### src/rtl/multicycle_control_unit.sv
// multicycle_control_unit
//   Multicycle sequencer for the datapath. It steps each instruction through
//   FETCH/DECODE/EXEC/MEM/WB around variable-latency ihit/dhit handshakes.
//   It also tracks the LL/SC link, an optional memory-wait timeout and a
//   sticky halt.
//
// State table
//   state  | meaning
//   RESET  | post-reset idle; all outputs low; next edge goes to FETCH
//   FETCH  | iREN high until ihit; irWEN on the hit cycle
//   DECODE | IR fields decoded; HALT opcode diverts to HALT
//   EXEC   | ALU controls valid; branches/jumps update PC and finish here
//   MEM    | dREN/dWEN until dhit; SW finishes here, SC without link skips
//   WB     | register file write plus PC update
//   HALT   | cpu_halt high, no requests, left only through reset
//
// Ports
//   CLK, nRST          clock (rising edge), async active-low reset
//   imemload           instruction word from the icache
//   ihit, dhit         instruction / data request complete
//   zero               ALU zero flag, sampled in EXEC
//   link_inval         external invalidate of the LL link
//   iREN, dREN, dWEN   cache request lines
//   irWEN, pcWEN, WEN  IR latch, PC update and register file write strobes
//   datomic            marks an LL/SC data access
//   wsel               destination register
//   alusrc, wdatsel, aluop, pc_select   datapath mux / ALU controls
//   immediate          sign-extended immediate (zero-extended for ANDI/ORI/XORI)
//   lui_word           immediate placed in the upper half
//   sc_success         SC outcome, written as rt data in the SC write-back
//   mem_err            sticky; a fetch or data wait timed out
//   cpu_halt           sticky halt
module multicycle_control_unit #(
  parameter int WORD_W  = 32,
  parameter int TIMEOUT = 0,
  parameter int TO_W    = 8
) (
  input  logic              CLK,
  input  logic              nRST,
  input  logic [WORD_W-1:0] imemload,
  input  logic              ihit,
  input  logic              dhit,
  input  logic              zero,
  input  logic              link_inval,
  output logic              iREN,
  output logic              irWEN,
  output logic              pcWEN,
  output logic              dREN,
  output logic              dWEN,
  output logic              datomic,
  output logic              WEN,
  output logic [4:0]        wsel,
  output logic [1:0]        alusrc,
  output logic [2:0]        wdatsel,
  output logic [3:0]        aluop,
  output logic [1:0]        pc_select,
  output logic [WORD_W-1:0] immediate,
  output logic [WORD_W-1:0] lui_word,
  output logic              sc_success,
  output logic              mem_err,
  output logic              cpu_halt
);

  localparam logic [5:0] OP_RTYPE = 6'h00, OP_J    = 6'h02, OP_JAL  = 6'h03,
                         OP_BEQ   = 6'h04, OP_BNE  = 6'h05, OP_ADDIU = 6'h09,
                         OP_SLTI  = 6'h0A, OP_SLTIU = 6'h0B, OP_ANDI = 6'h0C,
                         OP_ORI   = 6'h0D, OP_XORI = 6'h0E, OP_LUI  = 6'h0F,
                         OP_LW    = 6'h23, OP_SW   = 6'h2B, OP_LL   = 6'h30,
                         OP_SC    = 6'h38, OP_HALT = 6'h3F;

  localparam logic [5:0] FN_SLL  = 6'h00, FN_SRL  = 6'h02, FN_SLLV = 6'h04,
                         FN_SRLV = 6'h06, FN_JR   = 6'h08, FN_ADD  = 6'h20,
                         FN_ADDU = 6'h21, FN_SUB  = 6'h22, FN_SUBU = 6'h23,
                         FN_AND  = 6'h24, FN_OR   = 6'h25, FN_XOR  = 6'h26,
                         FN_NOR  = 6'h27, FN_SLT  = 6'h2A, FN_SLTU = 6'h2B;

  localparam logic [3:0] ALU_SLL = 4'd0, ALU_SRL = 4'd1, ALU_ADD = 4'd2,
                         ALU_SUB = 4'd3, ALU_AND = 4'd4, ALU_OR  = 4'd5,
                         ALU_XOR = 4'd6, ALU_NOR = 4'd7, ALU_SLT = 4'd8,
                         ALU_SLTU = 4'd9;

  localparam logic [1:0] ALUSRC_REG = 2'd0, ALUSRC_IMM = 2'd1, ALUSRC_SHAMT = 2'd2;

  localparam logic [2:0] WDAT_ALU = 3'd0, WDAT_MEM = 3'd1, WDAT_PC4 = 3'd2,
                         WDAT_LUI = 3'd3, WDAT_SC  = 3'd4;

  localparam logic [1:0] PC_NEXT = 2'd0, PC_BRANCH = 2'd1, PC_JUMP = 2'd2, PC_JR = 2'd3;

  // Wait-counter value seen during the last permitted wait cycle.
  localparam logic [TO_W-1:0] TO_LAST = TO_W'((TIMEOUT > 0) ? TIMEOUT - 1 : 0);

  typedef enum logic [2:0] {RESET, FETCH, DECODE, EXEC, MEM, WB, HALT} state_t;

  state_t            state, state_next;
  logic [WORD_W-1:0] ir;
  logic              link;
  logic              sc_flag;
  logic [TO_W-1:0]   wait_cnt;

  logic [5:0] opcode, funct;
  logic [4:0] rt, rd;
  logic       unused_rs;

  logic [3:0] dec_aluop;
  logic [1:0] dec_alusrc;
  logic [2:0] dec_wdatsel;
  logic [4:0] dec_wsel;
  logic       imm_zext;
  logic       is_lw, is_sw, is_ll, is_sc, is_beq, is_bne, is_j, is_jr, is_jal, is_halt;

  logic is_mem, sc_skip, waiting, wait_hit, to_expire, sc_done, dec_en;

  assign opcode    = ir[31:26];
  assign funct     = ir[5:0];
  assign rt        = ir[20:16];
  assign rd        = ir[15:11];
  assign unused_rs = ^ir[25:21];

  always_comb begin
    dec_aluop   = ALU_ADD;
    dec_alusrc  = ALUSRC_IMM;
    dec_wdatsel = WDAT_ALU;
    dec_wsel    = rt;
    imm_zext    = 1'b0;
    is_lw = 1'b0; is_sw = 1'b0; is_ll = 1'b0; is_sc = 1'b0; is_beq = 1'b0;
    is_bne = 1'b0; is_j = 1'b0; is_jr = 1'b0; is_jal = 1'b0; is_halt = 1'b0;
    case (opcode)
      OP_RTYPE: begin
        dec_alusrc = ALUSRC_REG;
        dec_wsel   = rd;
        case (funct)
          FN_SLL:          begin dec_aluop = ALU_SLL; dec_alusrc = ALUSRC_SHAMT; end
          FN_SRL:          begin dec_aluop = ALU_SRL; dec_alusrc = ALUSRC_SHAMT; end
          FN_SLLV:         dec_aluop = ALU_SLL;
          FN_SRLV:         dec_aluop = ALU_SRL;
          FN_JR:           is_jr = 1'b1;
          FN_ADD, FN_ADDU: dec_aluop = ALU_ADD;
          FN_SUB, FN_SUBU: dec_aluop = ALU_SUB;
          FN_AND:          dec_aluop = ALU_AND;
          FN_OR:           dec_aluop = ALU_OR;
          FN_XOR:          dec_aluop = ALU_XOR;
          FN_NOR:          dec_aluop = ALU_NOR;
          FN_SLT:          dec_aluop = ALU_SLT;
          FN_SLTU:         dec_aluop = ALU_SLTU;
          default:         dec_aluop = ALU_ADD;
        endcase
      end
      OP_J:     is_j = 1'b1;
      OP_JAL:   begin is_jal = 1'b1; dec_wsel = 5'd31; dec_wdatsel = WDAT_PC4; end
      OP_BEQ:   begin is_beq = 1'b1; dec_aluop = ALU_SUB; dec_alusrc = ALUSRC_REG; end
      OP_BNE:   begin is_bne = 1'b1; dec_aluop = ALU_SUB; dec_alusrc = ALUSRC_REG; end
      OP_ADDIU: dec_aluop = ALU_ADD;
      OP_SLTI:  dec_aluop = ALU_SLT;
      OP_SLTIU: dec_aluop = ALU_SLTU;
      OP_ANDI:  begin dec_aluop = ALU_AND; imm_zext = 1'b1; end
      OP_ORI:   begin dec_aluop = ALU_OR;  imm_zext = 1'b1; end
      OP_XORI:  begin dec_aluop = ALU_XOR; imm_zext = 1'b1; end
      OP_LUI:   dec_wdatsel = WDAT_LUI;
      OP_LW:    begin is_lw = 1'b1; dec_wdatsel = WDAT_MEM; end
      OP_SW:    is_sw = 1'b1;
      OP_LL:    begin is_ll = 1'b1; dec_wdatsel = WDAT_MEM; end
      OP_SC:    begin is_sc = 1'b1; dec_wdatsel = WDAT_SC; end
      OP_HALT:  is_halt = 1'b1;
      default:  dec_aluop = ALU_ADD;
    endcase
  end

  assign is_mem   = is_lw | is_sw | is_ll | is_sc;
  // SC that lost its link at MEM entry issues no request at all.
  assign sc_skip  = is_sc & ~sc_flag;
  assign waiting  = (state == FETCH) | ((state == MEM) & ~sc_skip);
  assign wait_hit = (state == FETCH) ? ihit : dhit;
  // Expires on the TIMEOUT-th consecutive miss; a hit in that cycle still wins.
  assign to_expire = (TIMEOUT > 0) & waiting & ~wait_hit & (wait_cnt == TO_LAST);

  always_comb begin
    state_next = state;
    iREN       = 1'b0;
    irWEN      = 1'b0;
    pcWEN      = 1'b0;
    dREN       = 1'b0;
    dWEN       = 1'b0;
    datomic    = 1'b0;
    WEN        = 1'b0;
    pc_select  = PC_NEXT;
    case (state)
      RESET: state_next = FETCH;
      FETCH: begin
        iREN = 1'b1;
        if (ihit) begin
          irWEN      = 1'b1;
          state_next = DECODE;
        end else if (to_expire) begin
          state_next = HALT;
        end
      end
      DECODE: state_next = is_halt ? HALT : EXEC;
      EXEC: begin
        if (is_beq | is_bne | is_j | is_jr) begin
          pcWEN = 1'b1;
          if ((is_beq & zero) | (is_bne & ~zero)) pc_select = PC_BRANCH;
          else if (is_j)                           pc_select = PC_JUMP;
          else if (is_jr)                          pc_select = PC_JR;
          state_next = FETCH;
        end else if (is_mem) begin
          state_next = MEM;
        end else begin
          state_next = WB;
        end
      end
      MEM: begin
        datomic = is_ll | is_sc;
        if (sc_skip) begin
          state_next = WB;
        end else begin
          dREN = is_lw | is_ll;
          dWEN = is_sw | is_sc;
          if (dhit) begin
            if (is_sw) begin
              pcWEN      = 1'b1;
              state_next = FETCH;
            end else begin
              state_next = WB;
            end
          end else if (to_expire) begin
            state_next = HALT;
          end
        end
      end
      WB: begin
        WEN        = 1'b1;
        pcWEN      = 1'b1;
        pc_select  = is_jal ? PC_JUMP : PC_NEXT;
        state_next = FETCH;
      end
      HALT:    state_next = HALT;
      default: state_next = RESET;
    endcase
  end

  assign sc_done = (state == MEM) & is_sc & (state_next != MEM);

  always_ff @(posedge CLK or negedge nRST) begin
    if (!nRST) begin
      state <= RESET;
      ir    <= '0;
    end else begin
      state <= state_next;
      if (irWEN) ir <= imemload;
    end
  end

  // An LL completing in the same cycle as an invalidate keeps the link:
  // the invalidate is ordered before the load.
  always_ff @(posedge CLK or negedge nRST) begin
    if (!nRST) begin
      link    <= 1'b0;
      sc_flag <= 1'b0;
    end else begin
      if ((state == MEM) & is_ll & dhit) link <= 1'b1;
      else if (link_inval | sc_done)     link <= 1'b0;
      if ((state == EXEC) & (state_next == MEM)) sc_flag <= link & ~link_inval;
    end
  end

  always_ff @(posedge CLK or negedge nRST) begin
    if (!nRST) begin
      wait_cnt <= '0;
      mem_err  <= 1'b0;
    end else begin
      if ((state_next != state) | wait_hit)           wait_cnt <= '0;
      else if ((TIMEOUT > 0) & waiting)               wait_cnt <= wait_cnt + TO_W'(1);
      if (to_expire) mem_err <= 1'b1;
    end
  end

  // Decoded controls are forced low in RESET so every output starts at 0.
  assign dec_en     = (state != RESET);
  assign wsel       = dec_en ? dec_wsel    : 5'd0;
  assign alusrc     = dec_en ? dec_alusrc  : ALUSRC_REG;
  assign wdatsel    = dec_en ? dec_wdatsel : WDAT_ALU;
  assign aluop      = dec_en ? dec_aluop   : ALU_SLL;
  assign immediate  = !dec_en  ? '0 :
                      imm_zext ? {{(WORD_W-16){1'b0}}, ir[15:0]} :
                                 {{(WORD_W-16){ir[15]}}, ir[15:0]};
  assign lui_word   = dec_en ? {ir[15:0], {(WORD_W-16){1'b0}}} : '0;
  assign sc_success = sc_flag & is_sc & ((state == MEM) | (state == WB));
  assign cpu_halt   = (state == HALT);

endmodule

### config.mk
export PLATFORM = ihp-sg13g2
export DESIGN_NAME = multicycle_control_unit
export DESIGN_NICKNAME = d
export VERILOG_FILES = /design/src/rtl/multicycle_control_unit.sv
export SDC_FILE = /design/constraint.sdc
export NUM_CORES = 1
export LEC_CHECK = 0
export BUFFER_PORTS_ARGS = -buffer_cell sg13g2_buf_2
export CAP_MARGIN = 20
export CORE_MARGIN = 35
export CORE_UTILIZATION = 49
export CTS_BUF_LIST = sg13g2_buf_8
export CTS_CLUSTER_DIAMETER = 100
export DETAILED_ROUTE_END_ITERATION = 10
export PLACE_DENSITY = 0.84
export SLEW_MARGIN = 20
export SYNTH_ARGS = -nofsm -noshare
export SYNTH_HDL_FRONTEND = slang
export SYNTH_SLANG_ARGS = --single-unit
### constraint.sdc
create_clock -name CLK -period 1.6 [get_ports CLK]
set_input_delay 0.32 -clock CLK [delete_from_list [all_inputs] [get_ports CLK]]
set_output_delay 0.32 -clock CLK [all_outputs]
set_load 0.005 [all_outputs]
Word level (Yosys, flattened, before mapping)
Cells that the tools add are included. W data, S select, Z words.

Bitwise operators: 26. Reduce and logical (&&, ||, !) cells: 13. Multiplexer cells: 55. Equality and inequality tests: 35.

Operators by type and width (count): $mux W32 (3); $eq A6 B6 Y1 const B (13); $eq A6 B4 Y1 const B (7); $pmux W4 S9 (1); $mux W1 (28); $pmux W4 S7 (1); $eq A6 B3 Y1 const B (4); $mux W3 (7); $eq A6 B2 Y1 const B (3); $pmux W3 S6 (1); $mux W2 (7); $reduce_or A2 Y1 (7); $eq A3 B3 Y1 const B (4); $logic_not A6 Y1 (2); $or A1 B1 Y1 (12); $pmux W3 S4 (1); $and A1 B1 Y1 (11); $pmux W5 S2 (1); $pmux W2 S2 (2); $eq A3 B2 Y1 const B (2); $mux W5 (1); $mux W4 (1); $eq A3 B1 Y1 const B (1); $logic_not A3 Y1 (1); other kinds (6) (8).

Register bits after elaboration: 37.

Logic depth before layout (Yosys ltp)
Gate-level depths: netlist of the first run.

Depth in word-level cells: 13. Gate-level depth with buffers: 7. Depth with buffers taken out: 5.

Worst setup path after synthesis of the first run
Ideal clock, no wire load.

Path type: reg-to-output. Start: reg ir[30]. End: out immediate[17]. Path buffers: 3. Required time: 1.280 ns. Path slack: 0.344 ns. Stages on the path, launching flop included: 7. Data arrival time: 0.936 ns. Cell sequence: dfrbpq_1 > buf_4 > nor2_1 > buf_1 > nand4_1 > and2_1 > buf_1.

Cells in the longest elaborated chain, start to end: 5. Elaborated cells on any way between the ends: 7.

RTL lines: from (decl) (RTL line 95) `logic [WORD_W-1:0] ir;`; from (signal assigned) (RTL line 249) `if (irWEN) ir <= imemload;`; $eq A6 B4 Y1 (RTL line 127) `case (opcode)`; $reduce_or A3 Y1 (no line) *; $mux W1 * (RTL line 127); $mux W32 * (RTL line 284) `imm_zext ? {{(WORD_W-16){1'b0}}, ir[15:0]} :`; $mux W32 * (RTL line 283) `assign immediate = !dec_en ? '0 :`; to (decl) (RTL line 57) `output logic [WORD_W-1:0] immediate,`.

Every way passes the cells marked *; elsewhere a longest branch is shown, timed or not.

Worst setup path in the final report of the first run
Start: reg ir[4]. End: out pcWEN.

Cells in the longest elaborated chain, start to end: 6.

RTL lines: $eq A6 B4 Y1 (RTL line 131) `case (funct)`; $mux W1 (RTL line 131); $mux W1 (RTL line 127); $or A1 B1 Y1 (RTL line 199) `if (is_beq | is_bne | is_j | is_jr) begin`; $mux W1 (RTL line 199); $pmux W1 S3 (RTL line 186) `case (state)`; to (decl) (RTL line 47) `output logic pcWEN,`.

No other way between the ends.

==> metrics.csv, run 1 <==
stage;metric;value;unit
routing;Wirelength per Cell;30.8;microns
logic_synthesis;Seq cells post-synth;32;
routing;remaining antenna violation count after routing;0;
logic_synthesis;Yosys warning count;1;
power;Pleak;202;nW
routing;total number of vias;2193;
critical_path;worst reg2reg path depth;5;
cts;CTS tree;done;
cts;CTS Buffer Depth;2;
routing;DRC viols;0;
sta;period utilization;0.932;
run_status;status;finished, final reports clean;
critical_path;critical path required time;1.28;ns
critical_path;critical setup path kind;register to output port;
flow_run;MaxCap Viol Count;0;
power;Design Power;0.00485;W
grt;first-pass GRT wire length;16400;microns
logic_synthesis;Mean Syn Cell Area;14.3;sq um
routing;drt pass-1 iters;4;
sta;setup_tns;0;ns
sta;number of max-fanout violations in the final report;0;
power;maximum VDD drop;8.10;mV
layout;Fillers;428;
layout;area grow syn2layout;26.1;%
placement;Routability Congestion;0.590;
placement;Buffers on Ports;105;
cts;CTS Sinks;32;
layout;Nets;431;
logic_synthesis;netlist area before placement;4080;sq um
sta;Slew HR;0.910;
grt;Metal3 track demand over resource;0.101;
sta;Slew Viols, Final;0;
grt;gr ovfl total;0;
sta;Setup violations, final;0;
die;Die H;161;microns
placement;HPWL after DPL;10300;microns
worst_hold_path;Hold Crit Class;register to register;
die;Initial Util;0.517;
logic_synthesis;synth unique cells;31;
power;PD cells;945;nW/um^2
routing;Initial DRC Count;172;
grt;gr busiest metal;Metal2;
cts;H-tree Lvls;3;
cts;Clock transition at path regs;0.02;ns
logic_synthesis;Syn Inst Count;285;
die;Std-Cell Rows;23;
sta;final critical-path required period;1.49;ns
die;die width;161;microns
critical_path;worst-path cell chain;or4_1, o21ai_1, nand4_1, nand2b_1, o21ai_1, buf_2;
cts;TritonCTS Buffers;9;
grt;largest net degree at the start of global routing;9;
critical_path;Max Fanout on Critical Path;7;
cts;Clock Tree Root;buf_8;
sta;unrepaired setup endpoints after global routing;false;
grt;GR Layer Usage Metal4;0;
layout;multi-input logic area;1910;sq um
layout;Sequential Area;1570;sq um
grt;Total GRT Usage;0.0595;
grt;initial antenna violation count;0;
grt;vias in the first global route;2106;
critical_path;most used cell, CP;o21ai_1;
die;Ports;128;
sta;fmax;0.671;GHz
die;tapcell count;0;
sta;Layout Skew;0.00255;ns
die;die area;26000;sq um
worst_hold_path;hold depth;1;
routing;DR vias/cell;5.61;
critical_path;arrival time worst endpoint;1.17;ns
die;core area;7890;sq um
routing;Post-Route WL;12000;microns
layout;diode count;0;
critical_path;crit path max-delay cell type;or4_1;
layout;share of cells above drive strength 1;0.327;
cts;worst-skew pair later-pin latency;0.17;ns
sta;Worst Max-Slew Pin Slew;0.225;ns
critical_path;critical path capture point type;output port;
logic_synthesis;Seq/Total Area, Yosys;0.385;
logic_synthesis;most common flop cell mapped by yosys;dfrbpq_1;
critical_path;CP peak stage delay;0.25;ns
grt;GRT Metal2 Usage;0.141;
sta;final hold vios;0;
critical_path;Setup crit start kind;register;
==> timing repair <==
item                                    CTS  global route
hold buffers                              0             0
setup buffers                             0             4
resized for setup                         0             5
endpoints found under the setup margin    0            29
==> registers in the layout (all words and copies together) (netlist names) <==
register and flops:
ir 27, sc_flag 1, state 3, link 1
==> final timing paths <==
kind	end	startpoint	slack (ns)
min in group asynchronous	link	nRST	0.40
min	ir[18]	ir[18]	0.31
max	pcWEN	ir[4]	0.11
max reg2reg	ir[1]	state[0]	0.32
max in group asynchronous	ir[10]	nRST	0.82
min reg2reg	ir[18]	ir[18]	0.31
==> power by group <==
| part | switching [W] | internal, W |
|---|---|---|
| registers | 0.000219 | 0.00160 |
| logic | 0.00121 | 0.00121 |
| clock network | 0.000205 | 0.000411 |
==> layout by cell type (no fill, tap or decap), types with 3 or more instances in the layout <==
cell / synthesis / final
buf_2: 5 / 109
buf_1: 52 / 33
dfrbpq_1: 32 / 32
nor2b_1: 27 / 27
mux2_1: 24 / 24
o21ai_1: 21 / 21
tielo: 1 / 17
a21oi_1: 15 / 15
nand2b_1: 12 / 12
nor2_1: 12 / 11
nand2_1: 11 / 11
inv_1: 9 / 9
nand3_1: 9 / 9
buf_8: 2 / 9
and2_1: 8 / 7
nor3_1: 7 / 7
nand4_1: 7 / 7
and4_1: 4 / 4
a22oi_1: 3 / 3
or2_1: 3 / 3
or4_1: 3 / 3
buf_4: 5 / 3
==> logic make-up (layout without fill, tap and decap cells) <==
| family | after synthesis | after routing | share of synthesized area |
|---|---|---|---|
| DFF | 32 | 32 | 0.385 |
| AOI/OAI and AO/OA | 41 | 41 | 0.0953 |
| muxes | 25 | 25 | 0.112 |
| other | 1 | 17 | 0.00178 |
| buffers and inverters | 73 | 163 | 0.145 |
| and+or+nand+nor | 112 | 112 | 0.258 |
| xor gates and xnor gates | 1 | 1 | 0.00356 |
==> stage by stage <==
step | util | std cells | hold WS, ns | setup WS, ns | cell area, sq um
final | 0.651 | 391 | 0.311 | 0.109 | 5140
after global routing | 0.651 | 391 | 0.314 | 0.00499 | 5140
after CTS | 0.644 | 387 | 0.298 | 0.00271 | 5080
after floorplan | - | 301 | 0.297 | 0.344 | 4190
after global placement | 0.617 | 378 | 0.307 | 0.224 | 4870
after detailed placement | 0.617 | 378 | 0.307 | 0.205 | 4870
==> worst max-delay path, delay by kind of cell, from the launching register on <==
kind | cells | cell delay (ns)
buffers and inverters | 1 | 0.10
flip-flops | 1 | 0.23
AND/OR/NAND/NOR | 3 | 0.53
AO/OA/AOI/OAI | 2 | 0.16
==> per-layer routing <==
metal / vias up / wire length, microns
Metal5: - / 0
Metal4: 0 / 458
Metal3: 77 / 5680
Metal2: 967 / 5910
Metal1: 1149 / -
==> cell type report <==
| type | instances | share of cell area |
|---|---|---|
| clock buffer | 9 | 0.0413 |
| inverter | 9 | 0.00953 |
| multi-input combinational | 179 | 0.373 |
| sequential | 32 | 0.305 |
| tie | 17 | 0.0240 |
| timing repair buffer | 145 | 0.248 |
==> cells in the mapped netlist (2+ instances only) <==
cell,number,area (sq um)
nand2b_1,12,109
and4_1,4,58.1
nor4_1,2,21.8
nor2b_2,2,25.4
inv_1,9,49.0
a221oi_1,2,29.0
a22oi_1,3,32.5
buf_8,2,47.2
or4_1,3,43.5
nor2b_1,27,245
buf_2,5,45.4
nand2_1,11,79.8
o21ai_1,21,191
nand3b_1,2,25.4
a21oi_1,15,136
mux2_1,24,435
buf_1,52,377
dfrbpq_1,32,1570
or2_1,3,27.2
and2_1,8,72.6
nor2_1,12,87.1
nor3_1,7,63.5
buf_4,5,72.6
nand3_1,9,81.6
nand4_1,7,76.2
No activity file was read; power rests on OpenSTA's default activity.
==> run 2: changes to the inputs <==
- CORE_UTILIZATION: 49 -> 44
- PLACE_DENSITY: 0.84 -> 0.8
- RECOVER_POWER: default -> 50
- clock period: 1.6 -> 1.33 ns (I/O delays scaled with it)
==> run 2 against run 1 <==
Compared with the run above: the run now ends with negative setup slack unresolved; worst setup slack worse by 0.16 ns; sequential power is 20% higher; via count grew 6.4%; critical endpoint is now wsel[4]; non-clock buffer count grew 20; critical path type unchanged.
==> metrics.csv, run 2 (same netlist as run 1, synthesis figures left out) <==
stage;metric;value;unit;change
run_status;status;complete, but fails checks;;
run_status;failing checks;negative setup slack;;
power;Design Power;0.00680;W;+40%
layout;max reg flops;27;;unchanged
layout;diode count;0;;unchanged
sta;unrepaired setup endpoints after global routing;true;;
sta;period utilization;1.04;;
worst_hold_path;Hold Crit Class;input port to register;;
die;Ports;128;;unchanged
cts;Clock Tree Root;buf_8;;
routing;WL Metal3;5580;microns;-1.8%
cts;Clock transition at path regs;0.02;ns;about the same
critical_path;Max Fanout on Critical Path;7;;unchanged
routing;Post-Route WL;13200;microns;+10%
placement;Routability Congestion;0.579;;-2.0%
placement;Buffers on Ports;105;;unchanged
critical_path;arrival time worst endpoint;1.12;ns;-0.05 ns
cts;CTS Buffer Depth;2;;unchanged
critical_path;critical path required time;1.06;ns;-0.22 ns
sta;Worst Max-Slew Pin Slew;0.261;ns;+0.0361 ns
cts;H-tree Lvls;3;;unchanged
power;maximum VDD drop;12.2;mV;+51%
power;PD cells;1180;nW/um^2;+25%
layout;area grow syn2layout;40.9;%;
routing;total number of vias;2333;;+6.4%
layout;Nets;451;;+4.6%
die;Initial Util;0.468;;-0.0488
routing;DRC viols;0;;unchanged
placement;Post-Place Setup Slack;0.0661;ns;-0.139 ns
die;tapcell count;0;;unchanged
sta;Slew HR;0.896;;-0.0144
die;Std-Cell Rows;24;;+4.3%
layout;Fillers;434;;+1.4%
placement;HPWL after DPL;10700;microns;+4.2%
routing;remaining antenna violation count after routing;0;;unchanged
sta;Slew Viols, Final;0;;unchanged
routing;DR vias/cell;5.68;;+1.2%
cts;CTS Sinks;32;;unchanged
critical_path;critical path capture point type;output port;;
sta;Layout Skew;0.00223;ns;-0.000320 ns
die;die area;27600;sq um;+6.4%
grt;gr ovfl total;0;;unchanged
grt;vias in the first global route;2314;;+9.9%
grt;largest net degree at the start of global routing;9;;unchanged
grt;initial antenna violation count;0;;unchanged
critical_path;Setup crit start kind;register;;
sta;worst hold slack;0.263;ns;-0.0485 ns
cts;CTS tree;done;;
sta;number of max-fanout violations in the final report;0;;unchanged
cts;TritonCTS Buffers;9;;unchanged
layout;most frequent cells in the layout;buf_2, buf_1, buf_8;;
cts;worst-skew pair later-pin latency;0.17;ns;about the same
routing;drt pass-1 iters;4;;unchanged
die;core area;8710;sq um;+10%
die;Die H;166;microns;+3.1%
sta;final hold vios;0;;unchanged
grt;Total GRT Usage;0.0590;;-0.000523
sta;fmax;0.724;GHz;
routing;Metal2 Routed Length;7200;microns;+22%
layout;Largest regs;ir: 27 flops, state: 3 flops;;
sta;Final WS setup;-0.0520;ns;-0.161 ns
routing;Metal4 wire length;465;microns;+1.5%
sta;final critical-path required period;1.38;ns;
routing;Initial DRC Count;187;;+8.7%
sta;setup_tns;-0.194;ns;-0.194 ns
layout;Top reg by flops;ir;;
layout;most common cell after layout, fill and taps aside;buf_2;;
layout;share of cells above drive strength 1;0.397;;+0.0692
die;die width;166;microns;+3.1%
routing;Wirelength per Cell;32.2;microns;+4.6%
grt;first-pass GRT wire length;17900;microns;+8.6%
power;Pleak;233;nW;+16%
layout;final core utilization;0.659;;+0.00789
sta;Setup violations, final;5;;+5
flow_run;MaxCap Viol Count;0;;unchanged
critical_path;critical setup path kind;register to output port;;
## run 2: changes by cell type in the layout (fill, tap and decap cells not counted), moves of 3 or more
cell,delta
a21oi_1,-3
a21oi_2,+3
buf_1,+8
buf_2,-12
buf_8,+24
dfrbpq_1,-7
dfrbpq_2,+7
nor2_1,-5
nor2_2,+5
## run 2: area by class of cell
type / instances / area [sq um] / share of cell area
multi-input cells: 179 / 1990 / 0.346
flip-flops and latches: 32 / 1580 / 0.275
inverters: 9 / 50.8 / 0.00885
repair buffers: 165 / 1790 / 0.311
clock buffers: 9 / 212 / 0.0370
tie cells: 17 / 123 / 0.0215
## run 2: worst max-delay path, stage by stage, from the launching register on
cell	delay [ns]
dfrbpq_2	0.19
nor2_2	0.09
nand3_1	0.15
buf_8	0.13
buf_8	0.08
o21ai_1	0.12
a21oi_2	0.09
buf_2	0.09
## run 2: power breakdown
part	switching [W]	internal (W)
Clock	0.000255	0.000495
Sequential	0.000238	0.00194
Combinational	0.00172	0.00214
## run 2: final timing paths
kind | from | endpoint | slack [ns] | cells past startpoint
min in group asynchronous | nRST | ir[16] | 0.40 | 1
max in group asynchronous | nRST | ir[31] | 0.50 | 3
max reg2reg | state[1] | ir[8] | 0.06 | 6
max | ir[31] | wsel[4] | -0.05 | 7
min | imemload[5] | ir[5] | 0.26 | 3
min reg2reg | ir[10] | ir[10] | 0.31 | 1
## run 2: per-stage QoR
stage / std cells / cell area [sq um]
finish: 411 / 5740
global route: 411 / 5740
CTS: 402 / 5350
detailed placement: 384 / 4970
global placement: 384 / 4970
floorplan: 301 / 4190
## run 2: routing by layer
| metal | track usage | part of all wire | vias up |
|---|---|---|---|
| Metal3 | 0.0917 | 0.42 | 71 |
| Metal4 | 0 | 0.035 | 0 |
| Metal5 | 0 | 0 | - |
| Metal2 | 0.151 | 0.54 | 1079 |
| Metal1 | - | - | 1183 |
## run 2: timing repair
action	in CTS	in global routing
endpoints found under the setup margin	63	35
gates resized for setup	25	46
setup buffers	9	14
hold buffers	0	0
pin swaps	9	18
==> run 3: changes to the inputs <==
- PLACE_DENSITY: 0.8 -> 0.79
- SKIP_LAST_GASP: default -> 1
- SLEW_MARGIN: 20 -> 15
==> run 3 against run 2 <==
Compared with the run above: the flow still finishes with violations (negative setup slack); register-to-register slack got worse by 0.04 ns; sequential power about the same; flip-flop and latch count unchanged; first-iteration DRC count decreased by 18%; power decreased by 10%; non-clock buffer count decreased by 5; worst hold slack got worse by 0.0044 ns; clock skew increased by 0.0017 ns; critical endpoint is now pcWEN.
==> metrics.csv, run 3 (same netlist as run 1, synthesis figures left out) <==
stage;metric;value;unit;change
run_status;status;complete, but fails checks;;
critical_path;Setup crit start kind;register;;
sta;Slew Viols, Final;0;;unchanged
worst_hold_path;HP Start;imemload[28];;
cts;cts hold-fix bufs;0;;unchanged
die;die area;27600;sq um;unchanged
grt;Metal3 track demand over resource;0.0941;;+0.00247
sta;Setup violations, final;14;;+9
layout;Top reg by flops;ir;;
routing;Initial DRC Count;153;;-18%
power;PD cells;1140;nW/um^2;-3.5%
routing;Post-Route WL;12500;microns;-5.4%
power;Design Power;0.00611;W;-10%
worst_hold_path;hold depth;3;;unchanged
layout;Fillers;458;;+5.5%
critical_path;critical path required time;1.06;ns;about the same
grt;gr busiest metal;Metal2;;
power;Pleak;250;nW;+6.9%
layout;Nets;446;;-1.1%
routing;remaining antenna violation count after routing;0;;unchanged
layout;diode count;0;;unchanged
grt;GRT Metal2 Usage;0.142;;-0.00890
sta;fmax;0.712;GHz;-1.6%
cts;CTS Buffer Depth;2;;unchanged
layout;max reg flops;27;;unchanged
sta;worst hold slack;0.259;ns;-0.00435 ns
routing;DR vias/cell;5.59;;-1.5%
grt;first-pass GRT wire length;17200;microns;-3.8%
routing;total number of vias;2269;;-2.7%
routing;Wirelength per Cell;30.9;microns;-4.2%
layout;most common cell after layout, fill and taps aside;buf_2;;
cts;CTS Sinks;32;;unchanged
sta;unrepaired setup endpoints after global routing;true;;
placement;Buffers on Ports;105;;unchanged
worst_hold_path;Hold Crit Class;input port to register;;
layout;most frequent cells in the layout;buf_2, buf_1, dfrbpq_1;;
sta;Final WS setup;-0.0746;ns;-0.0227 ns
die;tapcell count;0;;unchanged
critical_path;critical path capture point type;output port;;
cts;H-tree Lvls;3;;unchanged
die;Initial Util;0.468;;unchanged
placement;Routability Congestion;0.586;;+1.2%
grt;Total GRT Usage;0.0577;;-0.00128
power;maximum VDD drop;9.05;mV;-26%
sta;final critical-path required period;1.40;ns;+0.0227 ns
cts;Clock Tree Root;buf_8;;
die;Die H;166;microns;unchanged
sta;final hold vios;0;;unchanged
routing;DRC viols;0;;unchanged
die;Std-Cell Rows;24;;unchanged
sta;period utilization;1.06;;+0.0170
cts;worst-skew pair later-pin latency;0.17;ns;about the same
critical_path;crit path from;ir[2];;
grt;vias in the first global route;2201;;-4.9%
critical_path;arrival time worst endpoint;1.14;ns;+0.02 ns
layout;area grow syn2layout;31.1;%;
sta;Worst Max-Slew Pin Slew;0.240;ns;-0.0216 ns
layout;multi-input logic area;1940;sq um;-2.3%
critical_path;Max Fanout on Critical Path;2;;-5
layout;share of cells above drive strength 1;0.379;;-0.0173
cts;TritonCTS Buffers;9;;unchanged
grt;GR Layer Usage Metal4;0;;unchanged
grt;largest net degree at the start of global routing;9;;unchanged
run_status;failing checks;negative setup slack;;
routing;drt pass-1 iters;4;;unchanged
cts;Clock transition at path regs;0.03;ns;about the same
die;Ports;128;;unchanged
die;core area;8710;sq um;unchanged
layout;Sequential Area;1580;sq um;-0.23%
grt;gr ovfl total;0;;unchanged
die;die width;166;microns;unchanged
layout;Largest regs;ir: 27 flops, state: 3 flops;;
flow_run;MaxCap Viol Count;0;;unchanged
sta;Layout Skew;0.00398;ns;+0.00175 ns
critical_path;worst reg2reg path depth;8;;+2
placement;HPWL after DPL;10500;microns;-1.9%
critical_path;Reg-to-Reg Start;state[0];;
sta;Slew HR;0.904;;+0.00863
grt;initial antenna violation count;0;;unchanged
sta;number of max-fanout violations in the final report;0;;unchanged
critical_path;critical setup path kind;register to output port;;
cts;CTS tree;done;;
## run 3: critical path: stages (launching register included)
cell	delay, ns
dfrbpq_1	0.17
or4_1	0.22
o21ai_1	0.11
nand4_1	0.19
nand2b_1	0.13
o21ai_1	0.05
buf_2	0.10
## run 3: final timing paths
kind | slack [ns] | to
max | -0.07 | pcWEN
min | 0.26 | ir[28]
max reg2reg | 0.02 | ir[3]
min reg2reg | 0.31 | ir[8]
max in group asynchronous | 0.45 | state[0]
min in group asynchronous | 0.38 | ir[13]
## run 3: what timing repair did
| item | in CTS | in global routing |
|---|---|---|
| setup buffers | 7 | 9 |
| setup endpoints to repair | 59 | 66 |
| gates resized for setup | 10 | 24 |
| pin swaps | 5 | 15 |
## run 3: routing by layer
layer / up-vias / wire, microns / share of wire
Metal1: 1169 / - / -
Metal2: 1019 / 6560 / 0.52
Metal3: 79 / 5590 / 0.45
Metal4: 2 / 368 / 0.029
Metal5: - / 17 / 0.0014
## run 3: final cells by class
| type | count | share of cell area |
|---|---|---|
| tie | 17 | 0.0231 |
| inverter | 9 | 0.00917 |
| multi-input combinational | 179 | 0.364 |
| timing repair buffer | 160 | 0.269 |
| sequential | 32 | 0.295 |
| clock buffer | 9 | 0.0397 |
## run 3: report_power, final
part / switching, W / total [W] / internal (W)
clock network: 0.000270 / 0.000765 / 0.000495
registers: 0.000238 / 0.00217 / 0.00194
logic: 0.00157 / 0.00317 / 0.00159
## run 3: stage by stage
step | setup TNS [ns] | util | setup WS (ns) | area, sq um | instances
finish | -0.337 | 0.614 | -0.0746 | 5340 | 406
global route | -3.60 | 0.614 | -0.192 | 5340 | 406
CTS | -0.458 | 0.603 | -0.0460 | 5250 | 402
detailed placement | 0 | 0.570 | 0.0652 | 4970 | 386
global placement | 0 | 0.570 | 0.0842 | 4970 | 386
floorplan | 0 | - | 0.128 | 4190 | 301
